Note: the PDK is modified. The flow below ran on IHP SG13G2 with a modified .lib file, in which the cells' delays, pin capacitances and power were randomly rescaled. The results are therefore not those of the original IHP SG13G2. The other PDK files (.lef, .gds, wire RC) are unchanged.

<file path="src/rtl/pipelined_shifter_if.sv">
// pipelined_shifter_if: valid/ready operation bus for the pipelined barrel shifter.
//   master - issues operations and consumes results (execute stage / testbench)
//   slave  - the shifter itself
//   in_valid/in_ready/in_data/in_shamt/in_op/in_tag : operation request
//   out_valid/out_ready/out_data/out_tag            : result return
interface pipelined_shifter_if #(
  parameter int WIDTH = 32,
  parameter int TAG_W = 5
);
  localparam int SHW = $clog2(WIDTH);

  logic             in_valid;
  logic             in_ready;
  logic [WIDTH-1:0] in_data;
  logic [SHW-1:0]   in_shamt;
  logic [2:0]       in_op;
  logic [TAG_W-1:0] in_tag;
  logic             out_valid;
  logic             out_ready;
  logic [WIDTH-1:0] out_data;
  logic [TAG_W-1:0] out_tag;

  modport master (
    output in_valid, in_data, in_shamt, in_op, in_tag, out_ready,
    input  in_ready, out_valid, out_data, out_tag
  );

  modport slave (
    input  in_valid, in_data, in_shamt, in_op, in_tag, out_ready,
    output in_ready, out_valid, out_data, out_tag
  );
endinterface

</file>
<file path="src/rtl/pipelined_shifter.sv">
// pipelined_shifter: elastic barrel shifter, one mux layer per registered stage.
// Supports SLL/SRL/SRA/ROL/ROR plus pass-through ops (101..111). Stage k applies
// a move by 2^k when shamt[k] is set; depth and capacity are log2(WIDTH).
//   clock - rising-edge clock
//   reset - asynchronous active-low reset, clears all stages
//   flush - synchronous discard of all in-flight operations, blocks input
//   io    - operation request / result bus (slave side)
module pipelined_shifter #(
  parameter int WIDTH = 32,
  parameter int TAG_W = 5
) (
  input  logic               clock,
  input  logic               reset,
  input  logic               flush,
  pipelined_shifter_if.slave io
);
  localparam int SHW = $clog2(WIDTH);

  localparam logic [2:0] OP_SLL = 3'b000;
  localparam logic [2:0] OP_SRL = 3'b001;
  localparam logic [2:0] OP_SRA = 3'b010;
  localparam logic [2:0] OP_ROL = 3'b011;
  localparam logic [2:0] OP_ROR = 3'b100;

  logic [SHW-1:0]   vld_p;
  logic [SHW-1:0]   move_p;
  logic [WIDTH-1:0] data_p  [SHW];
  logic [TAG_W-1:0] tag_p   [SHW];
  logic [2:0]       op_p    [SHW];
  logic [SHW-1:0]   shamt_p [SHW];
  logic             sign_p  [SHW];
  logic             accept;

  // One mux layer: optional move by amt. SRA fills from the sign latched at
  // accept, not from the (possibly already shifted) intermediate data.
  function automatic logic [WIDTH-1:0] shift_layer(
    input logic [WIDTH-1:0] d,
    input logic [2:0]       op,
    input logic             sgn,
    input logic             en,
    input int               amt
  );
    logic signed [WIDTH:0] ext;
    ext = $signed({sgn, d}) >>> amt;
    shift_layer = d;
    if (en) begin
      unique case (op)
        OP_SLL:  shift_layer = d << amt;
        OP_SRL:  shift_layer = d >> amt;
        OP_SRA:  shift_layer = ext[WIDTH-1:0];
        OP_ROL:  shift_layer = (d << amt) | (d >> (WIDTH - amt));
        OP_ROR:  shift_layer = (d >> amt) | (d << (WIDTH - amt));
        default: shift_layer = d;
      endcase
    end
  endfunction

  // A stage advances when some stage downstream of it is empty, or the
  // output is being taken; scanning from the tail avoids a self-referencing
  // ready chain.
  always_comb begin
    logic hole;
    move_p = '0;
    hole   = io.out_ready;
    for (int k = SHW - 1; k >= 0; k--) begin
      move_p[k] = vld_p[k] & hole;
      hole      = hole | ~vld_p[k];
    end
  end

  assign io.in_ready  = ~flush & (~vld_p[0] | move_p[0]);
  assign accept       = io.in_valid & io.in_ready;
  assign io.out_valid = vld_p[SHW-1];
  assign io.out_data  = data_p[SHW-1];
  assign io.out_tag   = tag_p[SHW-1];

  always_ff @(posedge clock or negedge reset) begin
    if (!reset) begin
      vld_p <= '0;
      for (int k = 0; k < SHW; k++) begin
        data_p[k]  <= '0;
        tag_p[k]   <= '0;
        op_p[k]    <= '0;
        shamt_p[k] <= '0;
        sign_p[k]  <= 1'b0;
      end
    end else begin
      // ---- stage 0: accept and apply the 1-bit layer ----
      if (accept) begin
        data_p[0]  <= shift_layer(io.in_data, io.in_op, io.in_data[WIDTH-1],
                                  io.in_shamt[0], 1);
        tag_p[0]   <= io.in_tag;
        op_p[0]    <= io.in_op;
        shamt_p[0] <= io.in_shamt;
        sign_p[0]  <= io.in_data[WIDTH-1];
      end
      // ---- stages 1..SHW-1: apply the 2^k layer on advance ----
      for (int k = 1; k < SHW; k++) begin
        if (move_p[k-1]) begin
          data_p[k]  <= shift_layer(data_p[k-1], op_p[k-1], sign_p[k-1],
                                    shamt_p[k-1][k], 1 << k);
          tag_p[k]   <= tag_p[k-1];
          op_p[k]    <= op_p[k-1];
          shamt_p[k] <= shamt_p[k-1];
          sign_p[k]  <= sign_p[k-1];
        end
      end
      if (flush) begin
        vld_p <= '0;
      end else begin
        vld_p[0] <= accept | (vld_p[0] & ~move_p[0]);
        for (int k = 1; k < SHW; k++) begin
          vld_p[k] <= move_p[k-1] | (vld_p[k] & ~move_p[k]);
        end
      end
    end
  end
endmodule

</file>
<file path="src/flat_wrapper.sv">
// flat-port wrapper written by rule: the top's interface ports become plain ports
module pipelined_shifter_flat 
#(
  parameter int WIDTH = 32,
  parameter int TAG_W = 5
)
  (clock, reset, flush, io_in_valid, io_in_data, io_in_shamt, io_in_op, io_in_tag, io_out_ready, io_in_ready, io_out_valid, io_out_data, io_out_tag);
  pipelined_shifter_if #(.WIDTH(WIDTH), .TAG_W(TAG_W)) io_i ();
  input  logic clock;
  input  logic reset;
  input  logic flush;
  input wire logic [$bits(io_i.in_valid)-1:0] io_in_valid;
  input wire logic [$bits(io_i.in_data)-1:0] io_in_data;
  input wire logic [$bits(io_i.in_shamt)-1:0] io_in_shamt;
  input wire logic [$bits(io_i.in_op)-1:0] io_in_op;
  input wire logic [$bits(io_i.in_tag)-1:0] io_in_tag;
  input wire logic [$bits(io_i.out_ready)-1:0] io_out_ready;
  output wire logic [$bits(io_i.in_ready)-1:0] io_in_ready;
  output wire logic [$bits(io_i.out_valid)-1:0] io_out_valid;
  output wire logic [$bits(io_i.out_data)-1:0] io_out_data;
  output wire logic [$bits(io_i.out_tag)-1:0] io_out_tag;
  assign io_i.in_valid = io_in_valid;
  assign io_i.in_data = io_in_data;
  assign io_i.in_shamt = io_in_shamt;
  assign io_i.in_op = io_in_op;
  assign io_i.in_tag = io_in_tag;
  assign io_i.out_ready = io_out_ready;
  assign io_in_ready = io_i.in_ready;
  assign io_out_valid = io_i.out_valid;
  assign io_out_data = io_i.out_data;
  assign io_out_tag = io_i.out_tag;
  pipelined_shifter #(.WIDTH(WIDTH), .TAG_W(TAG_W)) u_core (.clock(clock), .reset(reset), .flush(flush), .io(io_i));
endmodule
</file>
<file path="config.mk">
export PLATFORM = ihp-sg13g2
export DESIGN_NAME = pipelined_shifter_flat
export DESIGN_NICKNAME = d
export VERILOG_FILES = /design/src/rtl/pipelined_shifter_if.sv /design/src/rtl/pipelined_shifter.sv /design/src/flat_wrapper.sv
export SDC_FILE = /design/constraint.sdc
export NUM_CORES = 1
export LEC_CHECK = 0
export ABC_AREA = 1
export BUFFER_PORTS_ARGS = -buffer_cell sg13g2_buf_2
export CORE_MARGIN = 22
export CORE_UTILIZATION = 61
export CTS_BUF_LIST = sg13g2_buf_4 sg13g2_buf_8 sg13g2_buf_16
export DETAILED_ROUTE_END_ITERATION = 6
export GPL_TIMING_DRIVEN = 0
export LIB_FILES = /design/modified/sg13g2_stdcell_typ_1p20V_25C.lib
export MAX_ROUTING_LAYER = Metal4
export PLACE_DENSITY_LB_ADDON = 0.1
export SLEW_MARGIN = 5
export SYNTH_ARGS = -nofsm -noshare
export SYNTH_HDL_FRONTEND = slang
export SYNTH_SLANG_ARGS = --single-unit
</file>
<file path="constraint.sdc">
create_clock -name clock -period 1.45 [get_ports clock]
set_clock_uncertainty 0.1 [all_clocks]
set_input_delay 0.145 -clock clock [delete_from_list [all_inputs] [get_ports clock]]
set_output_delay 0.145 -clock clock [all_outputs]
set_load 0.01 [all_outputs]
</file>
<file path="ihp-sg13g2_excerpts/config.mk">
# From ihp-sg13g2/config.mk (excerpt)
# The design's config.mk overrides what is set with ?=.
export DONT_USE_CELLS += \
sg13g2_lgcp_1 \
sg13g2_sighold \
sg13g2_slgcp_1 \
sg13g2_dfrbp_2
export IO_PLACER_V ?= Metal2
export IO_PLACER_H ?= Metal3
export MIN_ROUTING_LAYER    ?= Metal2
export MAX_ROUTING_LAYER    ?= Metal5
</file>
<file path="ihp-sg13g2_excerpts/tech.lef">
# From ihp-sg13g2/lef/sg13g2_tech.lef (excerpt)
LAYER Metal2
  TYPE ROUTING ;
  DIRECTION VERTICAL ;
  PITCH 0.48 ;
  WIDTH 0.20 ;
END Metal2
LAYER Metal3
  TYPE ROUTING ;
  DIRECTION HORIZONTAL ;
  PITCH 0.42 ;
  WIDTH 0.20 ;
END Metal3
LAYER Metal4
  TYPE ROUTING ;
  DIRECTION VERTICAL ;
  PITCH 0.48 ;
  WIDTH 0.20 ;
END Metal4
LAYER Metal5
  TYPE ROUTING ;
  DIRECTION HORIZONTAL ;
  PITCH 0.42 ;
  WIDTH 0.20 ;
END Metal5
# From ihp-sg13g2/lef/sg13g2_stdcell.lef (excerpt)
SITE CoreSite
  CLASS CORE ;
  SIZE 0.48 BY 3.78 ;
END CoreSite
</file>
<file path="ihp-sg13g2_excerpts/setRC.tcl">
# From ihp-sg13g2/setRC.tcl (excerpt)
# Resistance in kohm and capacitance in pF, per um of wire. Final timing uses extracted values instead.
set_layer_rc -layer Metal2 -resistance 2.53519E-03 -capacitance 1.69121E-04
set_layer_rc -layer Metal3 -resistance 1.54329E-03 -capacitance 1.82832E-04
set_layer_rc -layer Metal4 -resistance 6.31424E-04 -capacitance 1.66454E-04
set_layer_rc -layer Metal5 -resistance 6.84051E-04 -capacitance 8.57431E-05
set_wire_rc -signal -resistance 2.07259E-03 -capacitance 1.73072E-04
set_wire_rc -clock -resistance 2.48603E-03 -capacitance 1.44812E-04
</file>
<file path="ihp-sg13g2_excerpts/modified/cells.lib">
/* modified .lib: these are not the original PDK's values */
/* Excerpt of the modified library that the flow read. Cells: for some kinds of gate, the type with
   the most instances after synthesis of the first run. It also covers part of the worst setup path
   after synthesis of the first run. Delay tables are given for some arcs of that path, cut to the
   rows and columns near its slews and loads. Where several tables fit an arc's edges, the slowest
   sets its delay; tables that set no delay on this path are left out. The other tables are samples,
   cut to their first index points. Other cells, attributes and tables are omitted. */
/* /design/modified/sg13g2_stdcell_typ_1p20V_25C.lib (modified) */
library (sg13g2_stdcell_typ_1p20V_25C) {
  delay_model : table_lookup;
  capacitive_load_unit (1,pf);
  leakage_power_unit : "1pW";
  time_unit : "1ns";
  voltage_unit : "1V";
  nom_voltage : 1.2;
  power_lut_template (POWER_7x7ds1) {
    variable_1 : input_transition_time;
    variable_2 : total_output_net_capacitance;
  }
  lu_table_template (TIMING_DELAY_7x7ds1) {
    variable_1 : input_net_transition;
    variable_2 : total_output_net_capacitance;
  }
  power_lut_template (passive_POWER_7x1ds1) {
    variable_1 : input_transition_time;
  }
  cell (sg13g2_a21oi_1) {
    area : 9.072;
    cell_leakage_power : 127.069;
    pin (Y) {
      direction : "output";
      function : "!((A1*A2)+B1)";
      timing () {
        related_pin : "A1";
        timing_sense : negative_unate;
        timing_type : combinational;
        cell_rise (TIMING_DELAY_7x7ds1) {
          index_1 ("0.0186, 0.0966, 0.174");
          index_2 ("0.001, 0.0234");
          values ( \
            "0.0539467, 0.205508", \
            "0.083545, 0.242836", \
            "0.0997471, 0.27422" \
          );
        }
      }
    }
    pin (A1) {
      direction : "input";
      capacitance : 0.00337559;
    }
    pin (A2) {
      direction : "input";
      capacitance : 0.00341543;
    }
    pin (B1) {
      direction : "input";
      capacitance : 0.00322368;
    }
  }
  cell (sg13g2_buf_1) {
    area : 7.2576;
    cell_leakage_power : 121.349;
    pin (X) {
      direction : "output";
      function : "A";
    }
    pin (A) {
      direction : "input";
      capacitance : 0.00224076;
    }
  }
  cell (sg13g2_buf_4) {
    area : 14.5152;
    pin (X) {
      direction : "output";
      function : "A";
      timing () {
        related_pin : "A";
        timing_sense : positive_unate;
        timing_type : combinational;
        cell_rise (TIMING_DELAY_7x7ds1) {
          index_1 ("0.0186, 0.0966");
          index_2 ("0.001, 0.0936");
          values ( \
            "0.0786576, 0.162584", \
            "0.124944, 0.210183" \
          );
        }
      }
    }
    pin (A) {
      direction : "input";
      capacitance : 0.00366513;
    }
  }
  cell (sg13g2_dfrbpq_1) {
    area : 48.9888;
    cell_leakage_power : 1128.24;
    pin (Q) {
      direction : "output";
      function : "IQ";
      timing () {
        related_pin : "CLK";
        timing_sense : non_unate;
        timing_type : rising_edge;
        cell_rise (TIMING_DELAY_7x7ds1) {
          index_1 ("0.0186, 0.0966");
          index_2 ("0.001, 0.0234");
          values ( \
            "0.148496, 0.210478", \
            "0.184189, 0.246717" \
          );
        }
      }
    }
    pin (CLK) {
      direction : "input";
      capacitance : 0.0025758;
      internal_power () {
        rise_power (passive_POWER_7x1ds1) {
          index_1 ("0.0186, 0.0966, 0.174");
          values ( \
            "0.0107154, 0.0103407, 0.0103663" \
          );
        }
      }
    }
    pin (D) {
      direction : "input";
      capacitance : 0.00132025;
    }
    pin (RESET_B) {
      direction : "input";
      capacitance : 0.00473059;
    }
    ff (IQ,IQN) {
      clear : "RESET_B'";
      clocked_on : "CLK";
      next_state : "D";
    }
  }
  cell (sg13g2_inv_1) {
    area : 5.4432;
    cell_leakage_power : 80.0141;
    pin (Y) {
      direction : "output";
      function : "!(A)";
    }
    pin (A) {
      direction : "input";
      capacitance : 0.00326889;
    }
  }
  cell (sg13g2_inv_2) {
    area : 7.2576;
    pin (Y) {
      direction : "output";
      function : "!(A)";
      timing () {
        related_pin : "A";
        timing_sense : negative_unate;
        timing_type : combinational;
        cell_fall (TIMING_DELAY_7x7ds1) {
          index_1 ("0.0186, 0.0966, 0.174, 0.3294");
          index_2 ("0.001, 0.0468, 0.078");
          values ( \
            "0.0167837, 0.0695169, 0.102971", \
            "0.0331916, 0.113732, 0.150389", \
            "0.0416733, 0.146654, 0.189744", \
            "0.0523148, 0.19582, 0.251243" \
          );
        }
      }
    }
    pin (A) {
      direction : "input";
      capacitance : 0.00646936;
    }
  }
  cell (sg13g2_mux2_1) {
    area : 18.144;
    cell_leakage_power : 322.704;
    pin (X) {
      direction : "output";
      function : "(!S*A0)+(S*A1)";
      timing () {
        related_pin : "S";
        timing_sense : negative_unate;
        timing_type : combinational;
        when : "(A0 * !A1)";
        cell_fall (TIMING_DELAY_7x7ds1) {
          index_1 ("0.0186, 0.0966");
          index_2 ("0.001, 0.0234, 0.039");
          values ( \
            "0.169101, 0.249714, 0.293789", \
            "0.20983, 0.290356, 0.33458" \
          );
        }
      }
    }
    pin (A0) {
      direction : "input";
      capacitance : 0.0035591;
    }
    pin (A1) {
      direction : "input";
      capacitance : 0.0036923;
    }
    pin (S) {
      direction : "input";
      capacitance : 0.0064644;
    }
  }
  cell (sg13g2_nand2_1) {
    area : 7.2576;
    cell_leakage_power : 122.681;
    pin (Y) {
      direction : "output";
      function : "!(A*B)";
      timing () {
        related_pin : "A";
        timing_sense : negative_unate;
        timing_type : combinational;
        cell_rise (TIMING_DELAY_7x7ds1) {
          index_1 ("0.0186, 0.0966, 0.174");
          index_2 ("0.001, 0.0234");
          values ( \
            "0.0238539, 0.0912033", \
            "0.0458909, 0.135989", \
            "0.0568883, 0.171473" \
          );
        }
      }
    }
    pin (A) {
      direction : "input";
      capacitance : 0.00360741;
    }
    pin (B) {
      direction : "input";
      capacitance : 0.00372265;
    }
  }
  cell (sg13g2_nor2_1) {
    area : 7.2576;
    cell_leakage_power : 150.092;
    pin (Y) {
      direction : "output";
      function : "!(A+B)";
      internal_power () {
        related_pin : "B";
        rise_power (POWER_7x7ds1) {
          index_1 ("0.0186, 0.0966");
          index_2 ("0.001, 0.0234, 0.039");
          values ( \
            "0.00186792, 0.00221729, 0.00221939", \
            "0.00179816, 0.00200548, 0.00203518" \
          );
        }
      }
    }
    pin (A) {
      direction : "input";
      capacitance : 0.00258458;
    }
    pin (B) {
      direction : "input";
      capacitance : 0.0024812;
    }
  }
  cell (sg13g2_nor3_2) {
    area : 16.3296;
    pin (Y) {
      direction : "output";
      function : "!(A+B+C)";
      timing () {
        related_pin : "B";
        timing_sense : negative_unate;
        timing_type : combinational;
        cell_rise (TIMING_DELAY_7x7ds1) {
          index_1 ("0.0186, 0.0966");
          index_2 ("0.001, 0.0468, 0.078");
          values ( \
            "0.0679324, 0.282865, 0.426977", \
            "0.0937058, 0.313412, 0.458094" \
          );
        }
      }
    }
    pin (A) {
      direction : "input";
      capacitance : 0.00489574;
    }
    pin (B) {
      direction : "input";
      capacitance : 0.00488903;
    }
    pin (C) {
      direction : "input";
      capacitance : 0.00473607;
    }
  }
  cell (sg13g2_o21ai_1) {
    area : 9.072;
    cell_leakage_power : 187.427;
    pin (Y) {
      direction : "output";
      function : "!((A1+A2)*B1)";
      timing () {
        related_pin : "A1";
        timing_sense : negative_unate;
        timing_type : combinational;
        cell_rise (TIMING_DELAY_7x7ds1) {
          index_1 ("0.0186, 0.0966, 0.174");
          index_2 ("0.001, 0.0234, 0.039");
          values ( \
            "0.0534732, 0.178902, 0.264787", \
            "0.0762786, 0.204826, 0.290938", \
            "0.0911072, 0.227012, 0.313439" \
          );
        }
      }
      internal_power () {
        related_pin : "B1";
        rise_power (POWER_7x7ds1) {
          index_1 ("0.0186, 0.0966, 0.174");
          index_2 ("0.001, 0.0234");
          values ( \
            "0.00139817, 0.00182217", \
            "0.00127155, 0.00162731", \
            "0.00139397, 0.00150788" \
          );
        }
      }
    }
    pin (A1) {
      direction : "input";
      capacitance : 0.00330412;
    }
    pin (A2) {
      direction : "input";
      capacitance : 0.00327379;
    }
    pin (B1) {
      direction : "input";
      capacitance : 0.00314544;
    }
  }
}
</file>
# results with the modified .lib
Use of the excerpt's cells after synthesis of the first run.
Cells by type: nor2_1 (count 383, area 2779.7 sq um); o21ai_1 (count 222, area 2014.0 sq um); inv_1 (count 221, area 1202.9 sq um); dfrbpq_1 (count 216, area 10581.6 sq um); a21oi_1 (count 175, area 1587.6 sq um); nand2_1 (count 91, area 660.4 sq um); buf_1 (count 85, area 616.9 sq um); buf_4 (count 21, area 304.8 sq um); mux2_1 (count 12, area 217.7 sq um); inv_2 (count 5, area 36.3 sq um); nor3_2 (count 3, area 49.0 sq um); other types (12) (count 336, area 3422.3 sq um); total (count 1770, area 23473.2 sq um).

Cell delays on the worst setup path before layout of the first run. Ideal clock, no wire load.

Path type: register -> register. Clock arrival at the launching flip-flop: 0.0000 ns.

Arcs: dfrbpq_1 (timing arc CLK to Q, transitions rise to rise, input slew 0.0000 ns, fanout 2, load capacitance 0.0166 pF, cell delay 0.1830 ns, output arrival 0.1830 ns); inv_2 (timing arc A to Y, transitions rise to fall, input slew 0.0731 ns, fanout 2, load capacitance 0.0073 pF, cell delay 0.0382 ns, output arrival 0.2212 ns); nor3_2 (timing arc B to Y, transitions fall to rise, input slew 0.0260 ns, fanout 2, load capacitance 0.0137 pF, cell delay 0.1300 ns, output arrival 0.3513 ns); inv_2 (timing arc A to Y, transitions rise to fall, input slew 0.1283 ns, fanout 10, load capacitance 0.0342 pF, cell delay 0.1023 ns, output arrival 0.4536 ns); nand2_1 (timing arc A to Y, transitions fall to rise, input slew 0.0746 ns, fanout 1, load capacitance 0.0086 pF, cell delay 0.0682 ns, output arrival 0.5218 ns); buf_8 (timing arc A to X, transitions rise to rise, input slew 0.0600 ns, fanout 7, load capacitance 0.0275 pF, cell delay 0.0959 ns, output arrival 0.6177 ns); buf_4 (timing arc A to X, transitions rise to rise, input slew 0.0322 ns, fanout 10, load capacitance 0.0531 pF, cell delay 0.1340 ns, output arrival 0.7517 ns); mux2_1 (timing arc S to X, transitions rise to fall, input slew 0.0764 ns, fanout 1, load capacitance 0.0013 pF, cell delay 0.2005 ns, output arrival 0.9522 ns).

Arrival: 0.9522 ns. Data required time: 1.2312 ns. Setup slack: 0.2790 ns.

# results with the modified .lib
==> flow_summary.json, run 1 <==
{
  "outcome": "finished with violations",
  "failed_checks": "negative setup slack",
  "stdcell_count": 2103,
  "cts.sink_count": 216,
  "yosys_warnings": 1,
  "ctsLongestPathBuffers": 3,
  "path_cells": "inv_2, nor3_2, nand2_2, nor2_2, nand2_2, buf_2, nand3_1, buf_8, buf_8, buf_8, buf_4, o21ai_1",
  "worstPathRequired_ps": 1570,
  "cts_max_level": 2,
  "min_path_type": "input port to register",
  "grt_overflow": 0,
  "drt_pass1_iterations": 5,
  "startpoint_type": "register",
  "p_leak_nw": 1000,
  "avgSynthCellArea_sq_um": 13.3,
  "criticalPathCategory": "register to register",
  "drv_fanout": 0,
  "post_route_cells_drive_above_1_share": 0.184,
  "final_cell_mix": "nor2_1 (356), o21ai_1 (222), inv_1 (218)",
  "gp_congestion": 0.698,
  "synth-seq-cells": 216,
  "syn_inst": 1770,
  "finalCritPeriodShare": 1.04,
  "synth_comb_area_leader": "simple AND/OR/NAND/NOR gates",
  "synth-simple-area-share": 0.245,
  "ys_types": 23,
  "rsz0062_at_grt": "true",
  "antenna_cells": 0,
  "dp.cells": 1999,
  "peakVddDrop_mv": 11.8,
  "cts_buffers": 32,
  "die-height_um": 240,
  "dp_hpwl_um": 41800,
  "setup_slack_ps": -56.6,
  "slowest_stage": "dfrbpq_2",
  "num_rows": 51,
  "clock_latency_ps": 350,
  "cpPeakStageDelay_ps": 180,
  "yosys-mux-area-fraction": 0.00928,
  "grt_max_degree": 11,
  "wirelength_um": 54800,
  "initial_utilization": 0.622,
  "synth_top_area_frac": 0.451,
  "synth_compound_area_frac": 0.173,
  "core_sq_mm": 0.0378,
  "grtUsageTotal": 0.165,
  "synth.area.top_cells": "dfrbpq_1 (45%), nor2_1 (12%), o21ai_1 (8.6%), a21oi_1 (6.8%), nor2b_1 (5.6%)",
  "power_density_mw_per_mm2": 629,
  "final_area_sq_mm": 0.0290,
  "cts_root_buf": "buf_8",
  "via_count": 13200,
  "final_max_slew_viol_count": 0,
  "maxCapViolations": 0,
  "dpl_cell_area_sq_mm": 0.0253,
  "fin_nets": 2154,
  "timing.hold.ws_ps": 16.7,
  "io_pins": 89,
  "setup_viol": 63,
  "grt_pass1_vias": 12400,
  "drtIter0Drc": 1017,
  "synthXorXnorAreaFrac": 0,
  "fin_util": 0.768,
  "tightest_slew_ps": 294,
  "worst_path_most_repeated_cell": "buf_8",
  "cp_max_fo": 8,
  "grt_pass1_wl_um": 81200,
  "grt_antenna_before_repair": 0,
  "ant_nets": 0,
  "via_per_inst": 6.30,
  "io_buffers": 86,
  "max_freq_ghz": 0.664,
  "path_clk_slew_ps": 30,
  "synth_largest_area_cell": "dfrbpq_1",
  "worstPathArrival_ps": 1630,
  "hold_violations": 0,
  "taps": 0,
  "synth_nets": 1820,
  "fin_crit_ps": 1510,
  "cts_tree": "built",
  "drc": 0,
  "wl_per_cell_um": 26.1,
  "fp.dieW_um": 240,
  "final_common_cell": "nor2_1",
  "ys_seq_area_frac": 0.451,
  "syn2layout_area_growth_pct": 23.6,
  "die_area_sq_mm": 0.0577,
  "relSlewSlack": 0.883,
  "syn-cell-area_sq_mm": 0.0235,
  "cp-end-kind": "register"
}
-- layout make-up --
cell class              count  area (sq um)
flip-flops and latches    216         10600
multi-input cells        1167         10300
fillers                  1653          8740
repair buffers            301          3580
plain buffers             160          1910
clock buffers              33          1390
inverters                 226          1260
-- cells in the mapped netlist, drive strengths merged --
master,number
mux2,12
nand4,2
nor3,39
nand3,19
inv,226
dfrbpq,216
o21ai,222
nor2b,155
a22oi,40
nor2,405
buf,161
nor4,1
nand2,96
a21oi,176
-- cell families after synthesis --
logic type / Yosys count
and+or+nand+nor: 717
muxes: 12
AOI/OAI and AO/OA: 438
buffers and inverters: 387
DFF: 216
-- worst paths after layout --
path / from / to / slack (ps) / cells past startpoint
max in group asynchronous: reset / u_core.io.out_data[21] / 90 / 5
worst max register to register: u_core.vld_p[4] / u_core.tag_p[20] / -60 / 12
worst min register to register: u_core.data_p[144] / u_core.data_p[144] / 160 / 2
min in group asynchronous: reset / u_core.sign_p[3] / 360 / 3
worst min-delay path: io_in_data[23] / u_core.data_p[151] / 20 / 4
worst max-delay path: u_core.vld_p[4] / u_core.tag_p[20] / -60 / 12
-- metal layers --
layer / vias to the layer above / GRT usage / wire (um)
Metal3: 832 / 0.150 / 19900
Metal4: 0 / 0.0337 / 7370
Metal2: 5973 / 0.317 / 27600
Metal1: 6437 / - / -
Metal5: - / - / 0
-- worst max-delay path: cells and delay by family, from the launching register on --
kind / cells / cell delay [ps]
and+or+nand+nor: 5 / 500
buffers and inverters: 6 / 540
AOI/OAI and AO/OA: 1 / 70
DFF: 1 / 180
-- stage by stage --
stage                     worst slack [ps]  power (mW)  TNS, ps
after floorplan                        279        12.5        0
after CTS                             -241        17.9    -5060
after detailed placement              -518        14.0   -59310
after global routing                  -164        19.0   -13290
after global placement               -1640        13.7  -334630
final                                -56.6        18.2    -1290
-- flip-flops by register name (all words and copies together) (netlist names) --
name	cells
u_core.sign_p	4
u_core.io.out_tag	5
u_core.data_p	128
u_core.tag_p	20
u_core.vld_p	5
u_core.op_p	12
u_core.shamt_p	10
u_core.io.out_data	32
-- report_power, final --
part | switching [mW] | internal, mW
Sequential | 0.705 | 9.53
Clock | 1.62 | 2.19
Combinational | 2.65 | 1.54
-- timing repair --
item,4_1_cts,5_1_grt
hold buffers,42,0
pin swaps,5,21
resized for setup,112,149
setup endpoints to repair,185,196
setup buffers,9,24
endpoints found under the hold margin,42,0
Note: power is estimated with default switching activity, not from simulation.
==> inputs of run 2 (changes only) <==
Settings changed: CORE_ASPECT_RATIO set to 1.5, CORE_UTILIZATION 61 to 55.
# results with the modified .lib
==> run 2 against run 1 <==
Effect of this change: the run still ends with negative setup slack unresolved; cell count grew 1.6%; clock power is essentially flat; combinational power grew 4%; non-clock buffer count grew 34; clock-buffer cell count is the same; die area grew 9.5%; register-to-register slack gained 50 ps; routed wire length grew 5.8%; flip-flop and latch count is the same.
==> flow_summary.json, run 2 (synthesis gave the netlist of run 1 again) <==
{
  "final_max_slew_viol_count": 0,
  "regMostFlops": "u_core.data_p",
  "cp_max_fo": 3,
  "cts_root_buf": "buf_8",
  "wl_per_cell_um": 27.2,
  "ant_nets": 0,
  "finalCritPeriodShare": 1.04,
  "final_area_sq_mm": 0.0300,
  "maxCapViolations": 0,
  "clock_latency_ps": 340,
  "wl_metal4_um": 9550,
  "num_rows": 66,
  "via_per_inst": 6.22,
  "failed_checks": "negative setup slack",
  "grt_pass1_vias": 12400,
  "largest_reg_flops": 128,
  "power_density_mw_per_mm2": 612,
  "cts_tree": "built",
  "drt_pass1_iterations": 5,
  "drc": 0,
  "wl_metal2_um": 30600,
  "ctsLongestPathBuffers": 3,
  "wirelength_um": 58000,
  "drtIter0Drc": 981,
  "taps": 0,
  "wl_metal3_um": 17900,
  "fin_nets": 2188,
  "dpl_cell_area_sq_mm": 0.0253,
  "worstPathRequired_ps": 1210,
  "hold_violations": 0,
  "cp-end-kind": "output port",
  "grt_max_degree": 11,
  "io_buffers": 86,
  "fp.dieW_um": 213,
  "cts.sink_count": 216,
  "max_freq_ghz": 0.660,
  "startpoint_type": "register",
  "setup_slack_ps": -64.5,
  "gp_congestion": 0.629,
  "cts_max_level": 2,
  "worstPathArrival_ps": 1270,
  "min_path_type": "input port to register",
  "die_area_sq_mm": 0.0632,
  "r2r_setup_slack_ps": -10,
  "via_count": 13300,
  "grt_overflow": 0,
  "outcome": "finished with violations",
  "final_cell_mix": "nor2_1 (349), o21ai_1 (222), inv_1 (217)",
  "dp_hpwl_um": 45300,
  "p_total_mw": 18.4,
  "cts_buffers": 32,
  "io_pins": 89,
  "post_route_cells_drive_above_1_share": 0.189,
  "p_leak_nw": 1230,
  "setup_viol": 4,
  "core_sq_mm": 0.0420,
  "grtUsageTotal": 0.163,
  "path_clk_slew_ps": 30,
  "timing.hold.ws_ps": 28.9,
  "rsz0062_at_grt": "true",
  "initial_utilization": 0.558,
  "grt_antenna_before_repair": 0,
  "criticalPathCategory": "register to output port",
  "peakVddDrop_mv": 9.85,
  "relSlewSlack": 0.883,
  "drv_fanout": 0,
  "grt_pass1_wl_um": 84900,
  "syn2layout_area_growth_pct": 27.8,
  "die-height_um": 297,
  "final_common_cell": "nor2_1",
  "tightest_slew_ps": 292,
  "antenna_cells": 0,
  "fin_crit_ps": 1510
}
==> run 2: cell types whose count changed in the layout (fill, tap and decap cells not counted), moves of 3 or more <==
cell     delta
buf_2      -12
nor2_1      -7
nor2b_1     +7
buf_16     +19
nand2_2     +7
nor2_2      +7
nor3_1      -3
nor3_2      +3
buf_1      +25
nand2_1     -7
nor2b_2     -7
==> run 2: worst max-delay path: stages, from the launching register on <==
cell and delay (ps):
dfrbpq_2 180, inv_2 30, nor3_2 140, nand2_2 100, nor2_2 110, nand2_2 90, nand2_2 90, buf_16 100
inv_8 20, buf_8 70
==> run 2: per-stage QoR <==
stage	TNS (ps)	setup slack [ps]	cells	utilization
2_1_floorplan	0	279	1770	-
3_3_place_gp	-332040	-1630	1856	0.577
3_5_place_dp	-57410	-514	1998	0.602
4_1_cts	-6340	-234	2110	0.677
5_1_grt	-6080	-160	2137	0.714
6_report	-76.3	-64.5	2137	0.714
==> run 2: per-layer routing <==
metal   share of wire  track usage
Metal2           0.53        0.319
Metal3           0.31        0.126
Metal4           0.16       0.0538
Metal5              0            -
==> run 2: repair_timing <==
item / CTS / global route
hold endpoints to repair: 48 / 0
setup endpoints to repair: 192 / 192
setup buffers: 70 / 40
resized for setup: 128 / 198
hold buffers: 44 / 0
pin swaps: 17 / 31
==> run 2: final cells by class <==
class,instances,area [sq um]
fill,1960,12000
buffer,158,2090
sequential,216,10600
inverter,226,1270
clock buffer,33,1390
multi-input combinational,1167,10300
timing repair buffer,337,4340
==> run 2: where the power goes <==
group          internal, mW  total [mW]  switching (mW)
Combinational          1.63        4.35            2.72
Sequential             9.53        10.2           0.671
Clock                  2.19        3.81            1.62
==> run 2: worst paths after layout <==
kind / start / endpoint / cells after the start
min in group asynchronous: reset / u_core.io.out_data[5] / 2
max: u_core.vld_p[4] / io_in_ready / 9
min reg2reg: u_core.data_p[148] / u_core.data_p[148] / 2
max in group asynchronous: reset / u_core.shamt_p[13] / 5
min: io_in_valid / u_core.op_p[12] / 4
max reg2reg: u_core.vld_p[4] / u_core.data_p[117] / 12
